`src/rtl/fetch_pc_unit_if.sv`:
```
// Instruction-memory fetch bus between fetch_pc_unit (master) and the
// instruction memory or cache (slave).
interface fetch_pc_unit_if;
   logic        imem_req;
   logic [15:0] imem_addr;
   logic [15:0] imem_rdata;
   logic        imem_ready;

   modport master (
      output imem_req,
      output imem_addr,
      input  imem_rdata,
      input  imem_ready
   );

   modport slave (
      input  imem_req,
      input  imem_addr,
      output imem_rdata,
      output imem_ready
   );
endinterface

```
`src/rtl/fetch_pc_unit.sv`:
```
// Instruction-fetch stage: owns the PC and the request/ready handshake with
// instruction memory, and feeds instruction / pc+2 / status flags to IF/ID.
// Optional feature macro: FETCH_MISALIGN_TRAP_EN (misaligned fetch traps to
// TRAP_VECTOR and records the faulting PC in epc; otherwise pc holds and
// epc is tied to zero).
module fetch_pc_unit #(
   parameter logic [15:0] RESET_PC    = 16'h0000,
   parameter logic [15:0] NOP_INSN    = 16'h0800
`ifdef FETCH_MISALIGN_TRAP_EN
   ,
   parameter logic [15:0] TRAP_VECTOR = 16'h0002
`endif
) (
   input  logic                   clk,
   input  logic                   rst_n,
   input  logic                   stall_fetch,
   input  logic                   halt_detect,
   input  logic                   redirect_valid,
   input  logic [15:0]            redirect_target,
   fetch_pc_unit_if.master        imem,
   output logic [15:0]            instruction,
   output logic [15:0]            incremented_pc,
   output logic                   inst_mis_align,
   output logic                   stall_ins_mem,
   output logic                   halted,
   output logic [15:0]            epc
);

   typedef enum logic [1:0] {
      RUN    = 2'd0,
      WAIT   = 2'd1,
      FLUSH  = 2'd2,
      HALTED = 2'd3
   } state_t;

   state_t      state_reg, state_next;
   logic [15:0] pc_reg, pc_next;
   logic [15:0] pend_target_reg, pend_target_next;
   logic        misaligned;

   assign misaligned = pc_reg[0];

`ifdef FETCH_MISALIGN_TRAP_EN
   logic [15:0] epc_reg, epc_next;
   assign epc = epc_reg;
`else
   assign epc = 16'h0000;
`endif

   // Next-state / next-PC selection: redirect > halt > (trap) > wait > stall > sequential.
   always_comb begin
      state_next       = state_reg;
      pc_next          = pc_reg;
      pend_target_next = pend_target_reg;
`ifdef FETCH_MISALIGN_TRAP_EN
      epc_next         = epc_reg;
`endif
      case (state_reg)
         RUN: begin
            if (redirect_valid) begin
               pc_next = redirect_target;
            end else if (halt_detect) begin
               state_next = HALTED;
            end else if (misaligned) begin
`ifdef FETCH_MISALIGN_TRAP_EN
               epc_next = pc_reg;
               pc_next  = TRAP_VECTOR;
`endif
            end else if (!imem.imem_ready) begin
               state_next = WAIT;
            end else if (!stall_fetch) begin
               pc_next = pc_reg + 16'd2;
            end
         end
         WAIT: begin
            if (imem.imem_ready) begin
               state_next = RUN;
               if (redirect_valid) begin
                  pc_next = redirect_target;
               end else if (halt_detect) begin
                  state_next = HALTED;
               end else if (!stall_fetch) begin
                  pc_next = pc_reg + 16'd2;
               end
            end else if (redirect_valid) begin
               // The in-flight response belongs to the wrong path; park the target.
               pend_target_next = redirect_target;
               state_next       = FLUSH;
            end
         end
         FLUSH: begin
            if (imem.imem_ready) begin
               state_next = RUN;
               pc_next    = redirect_valid ? redirect_target : pend_target_reg;
            end else if (redirect_valid) begin
               pend_target_next = redirect_target;
            end
         end
         default: begin
            // HALTED: frozen until reset.
         end
      endcase
   end

   // State, PC and pending-target registers.
   always_ff @(posedge clk or negedge rst_n) begin
      if (!rst_n) begin
         state_reg       <= RUN;
         pc_reg          <= RESET_PC;
         pend_target_reg <= 16'h0000;
`ifdef FETCH_MISALIGN_TRAP_EN
         epc_reg         <= 16'h0000;
`endif
      end else begin
         state_reg       <= state_next;
         pc_reg          <= pc_next;
         pend_target_reg <= pend_target_next;
`ifdef FETCH_MISALIGN_TRAP_EN
         epc_reg         <= epc_next;
`endif
      end
   end

   // Combinational fetch outputs; forced to quiet values while reset is held.
   always_comb begin
      imem.imem_req  = 1'b0;
      instruction    = NOP_INSN;
      inst_mis_align = 1'b0;
      stall_ins_mem  = 1'b0;
      halted         = 1'b0;
      if (rst_n) begin
         case (state_reg)
            RUN: begin
               if (misaligned) begin
                  inst_mis_align = 1'b1;
               end else begin
                  imem.imem_req = 1'b1;
                  if (imem.imem_ready) instruction = imem.imem_rdata;
                  else                 stall_ins_mem = 1'b1;
               end
            end
            WAIT: begin
               imem.imem_req = 1'b1;
               if (imem.imem_ready) instruction = imem.imem_rdata;
               else                 stall_ins_mem = 1'b1;
            end
            FLUSH: begin
               imem.imem_req = 1'b1;
               stall_ins_mem = 1'b1;
            end
            default: begin
               stall_ins_mem = 1'b1;
               halted        = 1'b1;
            end
         endcase
      end
   end

   assign imem.imem_addr = pc_reg;
   assign incremented_pc = pc_reg + 16'd2;

endmodule

```
`src/flat_wrapper.sv`:
```
// flat-port wrapper written by rule: the top's interface ports become plain ports
module fetch_pc_unit_flat 
#(
   parameter logic [15:0] RESET_PC    = 16'h0000,
   parameter logic [15:0] NOP_INSN    = 16'h0800

)
  (clk, rst_n, stall_fetch, halt_detect, redirect_valid, redirect_target, instruction, incremented_pc, inst_mis_align, stall_ins_mem, halted, epc, imem_imem_req, imem_imem_addr, imem_imem_rdata, imem_imem_ready);
  fetch_pc_unit_if imem_i ();
  input  logic clk;
  input  logic rst_n;
  input  logic stall_fetch;
  input  logic halt_detect;
  input  logic redirect_valid;
  input  logic [15:0] redirect_target;
  output logic [15:0] instruction;
  output logic [15:0] incremented_pc;
  output logic inst_mis_align;
  output logic stall_ins_mem;
  output logic halted;
  output logic [15:0] epc;
  output wire logic [$bits(imem_i.imem_req)-1:0] imem_imem_req;
  output wire logic [$bits(imem_i.imem_addr)-1:0] imem_imem_addr;
  input wire logic [$bits(imem_i.imem_rdata)-1:0] imem_imem_rdata;
  input wire logic [$bits(imem_i.imem_ready)-1:0] imem_imem_ready;
  assign imem_imem_req = imem_i.imem_req;
  assign imem_imem_addr = imem_i.imem_addr;
  assign imem_i.imem_rdata = imem_imem_rdata;
  assign imem_i.imem_ready = imem_imem_ready;
  fetch_pc_unit #(.RESET_PC(RESET_PC), .NOP_INSN(NOP_INSN)) u_core (.clk(clk), .rst_n(rst_n), .stall_fetch(stall_fetch), .halt_detect(halt_detect), .redirect_valid(redirect_valid), .redirect_target(redirect_target), .imem(imem_i), .instruction(instruction), .incremented_pc(incremented_pc), .inst_mis_align(inst_mis_align), .stall_ins_mem(stall_ins_mem), .halted(halted), .epc(epc));
endmodule
```
`config.mk`:
```
export PLATFORM = ihp-sg13g2
export DESIGN_NAME = fetch_pc_unit_flat
export DESIGN_NICKNAME = d
export VERILOG_FILES = /design/src/rtl/fetch_pc_unit_if.sv /design/src/rtl/fetch_pc_unit.sv /design/src/flat_wrapper.sv
export SDC_FILE = /design/constraint.sdc
export NUM_CORES = 1
export LEC_CHECK = 0
export ABC_AREA = 1
export BUFFER_PORTS_ARGS = -buffer_cell sg13g2_buf_2
export CAP_MARGIN = 20
export CORE_MARGIN = 24
export CORE_UTILIZATION = 45
export DETAILED_ROUTE_END_ITERATION = 8
export PLACE_DENSITY = 0.8
export SLEW_MARGIN = 20
export SYNTH_ARGS = -nofsm -noshare
export SYNTH_HDL_FRONTEND = slang
export SYNTH_SLANG_ARGS = --single-unit
```
`constraint.sdc`:
```
create_clock -name clk -period 1.5 [get_ports clk]
set_input_delay 0.15 -clock clk [delete_from_list [all_inputs] [get_ports clk]]
set_output_delay 0.15 -clock clk [all_outputs]
set_load 0.02 [all_outputs]
```
# After elaboration in Yosys (flattened, before gate mapping)
# Cells that the tools add are included.
# classes
shifts	0
bitwise	1
addsub	1
n_reduce_logical	8
n_lt_le_gt_ge	0
div	0
eq_ne	12
n_mux	37
mul	0
# op_table
op	count
$mux W16	13
$pmux W16 S3	1
$pmux W16 S2	1
$ne A3 B3 Y1 const B	7
$mux W2	9
$add A16 B2 Y16 const B	1
$mux W1	10
$reduce_and A7 Y1	1
$ne A2 B2 Y1 const B	3
$pmux W2 S3	1
$reduce_and A6 Y1	1
$reduce_and A5 Y1	1
$pmux W1 S2	2
$reduce_bool A3 Y1	1
$reduce_or A3 Y1	1
$eq A2 B1 Y1 const B	1
$eq A2 B2 Y1 const B	1
$logic_not A2 Y1	1
$reduce_and A2 Y1	1
$reduce_or A2 Y1	1
$not A1 Y1	1
# word_totals
output_inout_bits	68
latch_bits	0
memories	0
ram_bits	0
ff_bits	34
input_bits	38
mem_bits_ro	0

# Depth between registers and ports, before layout
# Gate-level depths: netlist (run 1).
# logic_depth
word_depth	7
ltp_mapped	11

# Worst setup path before layout (run 1)
# Ideal clock, no wire load.
# synth_path
path_kind	reg2reg
from	register u_core.pc_reg[1], in the netlist u_core.imem.imem_addr[1]
to	register u_core.pc_reg[13], in the netlist u_core.imem.imem_addr[13]
required_ns	1.372
period_less_slack_ns	1.600
path_slack_ns	-0.100
path_stages_with_launch	11
arrival_time_ns	1.472
setup_time_ns	0.128
path_cell_list	dfrbpq_1 nand2_2 nor3_2 nand4_1 nor3_2 nand3_1 nor2_2 nor2_1 nor2_1 nand2_1 a22oi_1
# synth_between
elab_chain_cells	7
# synth_rtl
element	line_no	source
start: declaration	fetch_pc_unit.sv:37	logic [15:0] pc_reg, pc_next;
start signal: assignment	fetch_pc_unit.sv:116	pc_reg <= pc_next;
$add A16 B2 Y16 (*)	n/a	
named net incremented_pc[13]	flat_wrapper.sv:17	output logic [15:0] incremented_pc;
$mux W16 (*)	fetch_pc_unit.sv:71	end else if (!stall_fetch) begin
$mux W16	fetch_pc_unit.sv:69	end else if (!imem.imem_ready) begin
$mux W16	fetch_pc_unit.sv:64	end else if (misaligned) begin
$mux W16	fetch_pc_unit.sv:62	end else if (halt_detect) begin
$mux W16	fetch_pc_unit.sv:60	if (redirect_valid) begin
$pmux W16 S3 (*)	fetch_pc_unit.sv:58	case (state_reg)
# Mark *: on every way through the listed nets, which the timed path passes. The rest lies on a longest branch. The select of a mux whose other input is x is not followed.
# A chain may end at the register's enable or synchronous reset.

# Final worst setup path (run 1)
# layout_path
from	register u_core.pc_reg[2], in the netlist u_core.imem.imem_addr[2]
to	output port incremented_pc[14]
# layout_between
elab_chain_cells	1
# layout_rtl
element	line_no	source
$add A16 B2 Y16	fetch_pc_unit.sv:160	assign incremented_pc = pc_reg + 16'd2;
end: declaration	flat_wrapper.sv:17	
# Every way passes these cells.

==> flow_metrics.env, run 1 <==
export IMPL_clock_skew_ns=0.002971
export IMPL_holdCritPathClass="input pin to register"
export IMPL_p_leak_uw=0.2359
export IMPL_placed_area_mm2=0.004935
export IMPL_route_detailed_drc=0
export IMPL_vias_per_cell=5.380
export IMPL_dp_worst_setup_slack_ns=0.03138
export IMPL_fin_util=0.6195
export IMPL_fp_dieW_um=142.7
export IMPL_final_nets=494
export IMPL_wl_metal2_mm=5.412
export IMPL_grt_antenna_before_repair=0
export IMPL_synthTopCellsByArea="dfrbpq_1 41%, a21oi_1 8.8%, inv_1 8.4%"
export IMPL_highest_layer="Metal4"
export IMPL_vias=2475
export IMPL_path_clk_slew_ns=0.04
export IMPL_tritoncts="done"
export IMPL_finalNonFillerCells=460
export IMPL_dieArea_mm2=0.02036
export IMPL_setup_worst_path_end_class="primary output"
export IMPL_p_per_area_mw_per_mm2=903.4
export IMPL_cts_buffers=9
export IMPL_synth_largest_area_cell="dfrbpq_1"
export IMPL_cp_max_fo=3
export IMPL_muxShareOfSynthArea=0
export IMPL_required_ns=1.35
export IMPL_ant_nets=0
export IMPL_cts_max_level=3
export IMPL_hold_buffers=0
export IMPL_drive_gt1_frac=0.2696
export IMPL_dpl_hpwl_mm=8.631
export IMPL_yosys_warnings=1
export IMPL_fin_crit_ns=1.684
export IMPL_antenna_cells=0
export IMPL_yosysSeqAreaShare=0.4128
export IMPL_synthTopCellsByCount="62 x inv_1, 39 x a21oi_1, 37 x nand2_1, 36 x nor2_1, 34 x dfrbpq_1"
export IMPL_ys_types=24
export IMPL_slew_viol_final=0
export IMPL_path_class="register to primary output"
export IMPL_violations="negative setup slack"
export IMPL_drv_cap=0
export IMPL_grt_ovfl_total=0
export IMPL_fill_cells=453
export IMPL_synth_comb_area_leader="simple AND/OR/NAND/NOR gates"
export IMPL_synth_ff_type="dfrbpq_1"
export IMPL_totalWireLength_mm=10.94
export IMPL_drt_iter0_drc=243
export IMPL_clockRootBuffer="buf_4"
export IMPL_fmax_mhz=593.6
export IMPL_rsz0062_at_grt="true"
export IMPL_ys_ff_latch=34
export IMPL_wl_per_cell_um=23.77
export IMPL_setup_violations=8
export IMPL_wl_metal3_mm=5.134
export IMPL_area_growth_pct=31.70
export IMPL_clock_sinks=34
export IMPL_synth_xor_area_frac=0.02878
export IMPL_start_util=0.4704
export IMPL_dr_pass1_iters=4
export IMPL_synth_top_cell_area_share=0.4128
export IMPL_status="finished with violations"
export IMPL_wl_metal4_um=389
export IMPL_cts_buffer_depth=2
export IMPL_min_period_over_period=1.123
export IMPL_start_kind="register"
export IMPL_yosys_area_share_simple=0.2316
export IMPL_slew_headroom=0.9020
export IMPL_io_buffers=89
export IMPL_post_place_cells=428
export IMPL_synth_compound_area_frac=0.1833
export IMPL_rows=24
export IMPL_grt_pass1_vias=2526
export IMPL_synth_most_common_cell="inv_1"
export IMPL_clk_latency_ns=0.22
export IMPL_finalWorstSetupSlack_ns=-0.1845
export IMPL_grt_pass1_wl_mm=16.37
export IMPL_critical_path_arrival_ns=1.53
export IMPL_place_congestion=0.5920
export IMPL_finalPower_uw=4801
export IMPL_final_area_mm2=0.005314
export IMPL_synth_avg_cell_area_um2=12.38
export IMPL_drv_fanout=0
export IMPL_synth_cells=326
export IMPL_synth_area_mm2=0.004035
export IMPL_hold_violations=0
export IMPL_track_usage=0.07285
export IMPL_worstMarginPinSlew_ns=0.2456
export IMPL_io_pins=106
export IMPL_ir_drop_mv=6.211
export IMPL_core_mm2=0.008578
export IMPL_grt_max_degree=9
export IMPL_die_y_um=142.7
export IMPL_n_tap_cell=0
-- stage by stage --
stage                     setup TNS [ns]  hold slack, ns
final                            -0.6753          0.1799
after global routing              -2.029          0.1808
after CTS                        -0.3600          0.1673
after detailed placement               0          0.2961
after global placement                 0          0.2882
after floorplan                 -0.03367          0.2470
-- cell type report --
type	instances	area [um^2]	area share
Multi-Input combinational cell	199	1816	0.3418
Timing Repair Buffer	134	1199	0.2257
Clock buffer	9	130.6	0.02458
Sequential cell	34	1673	0.3148
Tie cell	16	116.1	0.02185
Inverter	62	346.6	0.06521
Clock inverter	6	32.66	0.006145
-- worst paths after layout --
| kind | startpoint | end | slack, ns | cells after the start |
|---|---|---|---|---|
| worst max register to register | u_core.imem.imem_addr[2] | u_core.imem.imem_addr[12] | -0.04 | 12 |
| max in group asynchronous | rst_n | u_core.imem.imem_addr[1] | 0.62 | 4 |
| worst min-delay path | halt_detect | u_core.state_reg[1] | 0.18 | 3 |
| min in group asynchronous | rst_n | u_core.pend_target_reg[12] | 0.19 | 1 |
| worst min register to register | u_core.pend_target_reg[5] | u_core.pend_target_reg[5] | 0.31 | 2 |
| worst max-delay path | u_core.imem.imem_addr[2] | incremented_pc[14] | -0.18 | 10 |
-- logic make-up after synthesis --
group | count (synthesis)
AO/OA/AOI/OAI | 77
AND/OR/NAND/NOR | 114
flip-flops | 34
other | 1
buffers and inverters | 92
XOR/XNOR | 8
-- what timing repair did --
action / in CTS / in global routing
gates resized for setup: 7 / 10
pin swaps: 5 / 5
setup endpoints to repair: 4 / 23
setup buffers: 16 / 11
-- power by group --
part	switching [uW]	internal [uW]	total (uW)
clock	230	232	462
sequential	213	1850	2070
combinational	1380	886	2270
-- critical path, cell delays in order, from the launching register on --
cell and delay [ns]:
dfrbpq_2 0.20, nand2_2 0.07, nor3_2 0.08, nand4_1 0.18, nor3_2 0.11, nand3_1 0.20
nor3_2 0.17, inv_1 0.07, nand2_2 0.04, and2_1 0.10, buf_8 0.08
-- per-layer routing --
| layer | global-route usage | vias up |
|---|---|---|
| Metal3 | 0.1207 | 72 |
| Metal1 | - | 1295 |
| Metal4 | 0 | 0 |
| Metal2 | 0.1769 | 1108 |
| Metal5 | 0 | - |
-- cell usage in the layout, fill, tap and decap left out, types with 2 or more instances in the layout --
| cell type | instances |
|---|---|
| a21o_1 | 3 |
| nor3_1 | 17 |
| nor2_2 | 6 |
| xnor2_1 | 6 |
| o21ai_1 | 20 |
| nor3_2 | 3 |
| xor2_1 | 2 |
| a21oi_1 | 39 |
| buf_1 | 41 |
| inv_2 | 2 |
| buf_4 | 9 |
| dfrbpq_1 | 30 |
| a22oi_1 | 14 |
| nand3_1 | 6 |
| nor2_1 | 31 |
| nand2b_1 | 5 |
| buf_8 | 4 |
| inv_1 | 65 |
| tielo | 16 |
| nor2b_1 | 3 |
| buf_2 | 89 |
| nand2_2 | 5 |
| nand2_1 | 35 |
| dfrbpq_2 | 4 |
Power figures use the tool's default switching activity.
==> inputs of run 2 (changes only) <==
--- a/config.mk
+++ b/config.mk
@@ -16,3 +16,4 @@
 export SYNTH_ARGS = -nofsm -noshare
 export SYNTH_HDL_FRONTEND = slang
 export SYNTH_SLANG_ARGS = --single-unit
+export TNS_END_PERCENT = 20
==> run 2 against run 1 <==
  * The flow still finishes with violations (negative setup slack)
  * Register-to-register slack worse by 0.05 ns
  * Sequential share of layout area hardly changed
  * Flip-flop and latch count stayed put
  * First-iteration DRC count is 23% lower
  * Worst hold slack better by 0.0014 ns
  * Critical path type unchanged
  * Critical endpoint is now incremented_pc[15]
  * Clock-buffer cell count stayed put
  * Sequential power hardly changed
  * Highest routed layer unchanged
  * Final cell count is 0.43% lower
  * Routed wire length is 2.8% lower
  * Clock power is 2% lower
==> flow_metrics.env, run 2 (same netlist as run 1, synthesis figures left out) <==
export IMPL_status="finished with violations"
export IMPL_violations="negative setup slack"
export IMPL_p_int_uw=2933
export IMPL_path_buf_inv=2
export IMPL_fin_setup_tns_ns=-0.4285
export IMPL_critical_path_arrival_ns=1.48
export IMPL_drv_fanout=0
export IMPL_holdCritPathClass="input pin to register"
export IMPL_p_sw_frac=0.3778
export IMPL_fmax_mhz=613.0
export IMPL_ir_drop_mv=16.37
export IMPL_placed_area_mm2=0.004957
export IMPL_grt_ovfl_total=0
export IMPL_fin_crit_ns=1.631
export IMPL_start_kind="register"
export IMPL_fill_cells=482
export IMPL_fp_dieW_um=142.7
export IMPL_hold_violations=0
export IMPL_cts_buffers=9
export IMPL_antenna_cells=0
export IMPL_wl_per_cell_um=23.21
export IMPL_r2r_cells=15
export IMPL_layout_commonest_cell="buf_2"
export IMPL_worstMarginPinSlew_ns=0.2328
export IMPL_finalPower_uw=4714
export IMPL_r2r_slack_ns=-0.09
export IMPL_clock_skew_ns=0.009405
export IMPL_dpl_hpwl_mm=8.885
export IMPL_route_detailed_drc=0
export IMPL_setup_worst_path_end_class="primary output"
export IMPL_cts_buffer_depth=2
export IMPL_cp_max_fo=3
export IMPL_grt_pass1_wl_mm=16.09
export IMPL_final_nets=492
export IMPL_drv_cap=0
export IMPL_drt_iter0_drc=187
export IMPL_io_buffers=89
export IMPL_die_y_um=142.7
export IMPL_clk_latency_ns=0.23
export IMPL_clockRootBuffer="buf_4"
export IMPL_path_class="register to primary output"
export IMPL_dr_pass1_iters=4
export IMPL_grt_max_degree=9
export IMPL_slew_viol_final=0
export IMPL_area_growth_pct=31.03
export IMPL_vias=2397
export IMPL_slew_headroom=0.9071
export IMPL_setup_violations=6
export IMPL_grt_antenna_before_repair=0
export IMPL_min_period_over_period=1.088
export IMPL_p_per_area_mw_per_mm2=891.6
export IMPL_totalWireLength_mm=10.63
export IMPL_start_util=0.4704
export IMPL_tritoncts="done"
export IMPL_rows=24
export IMPL_track_usage=0.07160
export IMPL_io_pins=106
export IMPL_crit_chain="nand2_2 -> nor3_2 -> nand4_1 -> nor3_2 -> nand3_1 -> buf_4 -> nor2_2 -> nand3_1 -> nand2_1 -> nand2_2 -> buf_8"
export IMPL_critical_path_top_delay_family="simple AND/OR/NAND/NOR gates"
export IMPL_finalWorstSetupSlack_ns=-0.1314
export IMPL_dieArea_mm2=0.02036
export IMPL_drive_gt1_frac=0.2576
export IMPL_rsz0062_at_grt="true"
export IMPL_p_clk_frac=0.096
export IMPL_most_common_layout_cells="90 x buf_2, 67 x inv_1, 39 x a21oi_1"
export IMPL_pwr_share_comb=0.470
export IMPL_clock_sinks=34
export IMPL_n_tap_cell=0
export IMPL_seq_power_share=0.434
export IMPL_cpMaxStageDelayCell="dfrbpq_1"
export IMPL_required_ns=1.35
export IMPL_grt_pass1_vias=2465
export IMPL_ant_nets=0
export IMPL_path_clk_slew_ns=0.04
export IMPL_power_switching_uw=1781
export IMPL_vias_per_cell=5.234
export IMPL_final_area_mm2=0.005287
export IMPL_hold_path_depth=3
export IMPL_cp_depth=11
export IMPL_cts_max_level=3
export IMPL_core_mm2=0.008578
export IMPL_place_congestion=0.5756
export IMPL_p_leak_uw=0.2338
export IMPL_slowest_delay_ns=0.19
## run 2: worst paths after layout
| kind | start | to |
|---|---|---|
| setup / recovery | u_core.imem.imem_addr[1] | incremented_pc[15] |
| hold / removal | halt_detect | u_core.state_reg[1] |
| setup reg to reg | u_core.imem.imem_addr[1] | u_core.imem.imem_addr[14] |
| hold reg to reg | u_core.pend_target_reg[6] | u_core.pend_target_reg[6] |
| max in group asynchronous | rst_n | u_core.pend_target_reg[3] |
| min in group asynchronous | rst_n | u_core.imem.imem_addr[12] |
## run 2: layer usage
layer   part of all wire  track usage  vias to the layer above  wire length (um)
Metal4             0.014    0.0006903                        0               145
Metal5                 0            0                        -                 0
Metal3              0.47       0.1174                       30              5044
Metal1                 -            -                     1298                 -
Metal2              0.51       0.1749                     1069              5441
## run 2: power groups by stage
| stage | combinational (uW) | clock, uW | sequential [uW] |
|---|---|---|---|
| floorplan | 1200 | 0 | 2140 |
| global placement | 2020 | 0 | 2040 |
| detailed placement | 2090 | 0 | 2060 |
| CTS | 2140 | 465 | 2040 |
| global route | 2470 | 497 | 2080 |
| finish | 2210 | 452 | 2050 |
## run 2: repair_timing
action / CTS / global route
gates resized for setup: 1 / 10
hold buffers: 0 / 0
endpoints found under the setup margin: 4 / 22
pin swaps: 3 / 4
setup buffers: 10 / 4
## run 2: worst min-delay path, cell delays in order
cell	delay, ns
buf_2	0.07
a22oi_1	0.08
a21oi_1	0.07
## run 2: area by class of cell
class                           count  area (um^2)  area share
Clock buffer                        9        130.6     0.02471
Tie cell                           16        116.1     0.02196
Sequential cell                    34         1666      0.3150
Multi-Input combinational cell    199         1809      0.3421
Clock inverter                      6        32.66    0.006177
Inverter                           62        339.3     0.06417
Timing Repair Buffer              132         1194      0.2258
## run 2: metrics by stage
stage                       util  hold slack [ns]  setup WS [ns]  std cells
after floorplan                -           0.2470       -0.09201        341
after global placement    0.5778           0.2895         0.1427        430
after detailed placement  0.5778           0.2962        0.04686        430
after CTS                 0.6079           0.1687        -0.1123        455
after global routing      0.6163           0.1725        -0.2567        458
final                     0.6163           0.1812        -0.1314        458
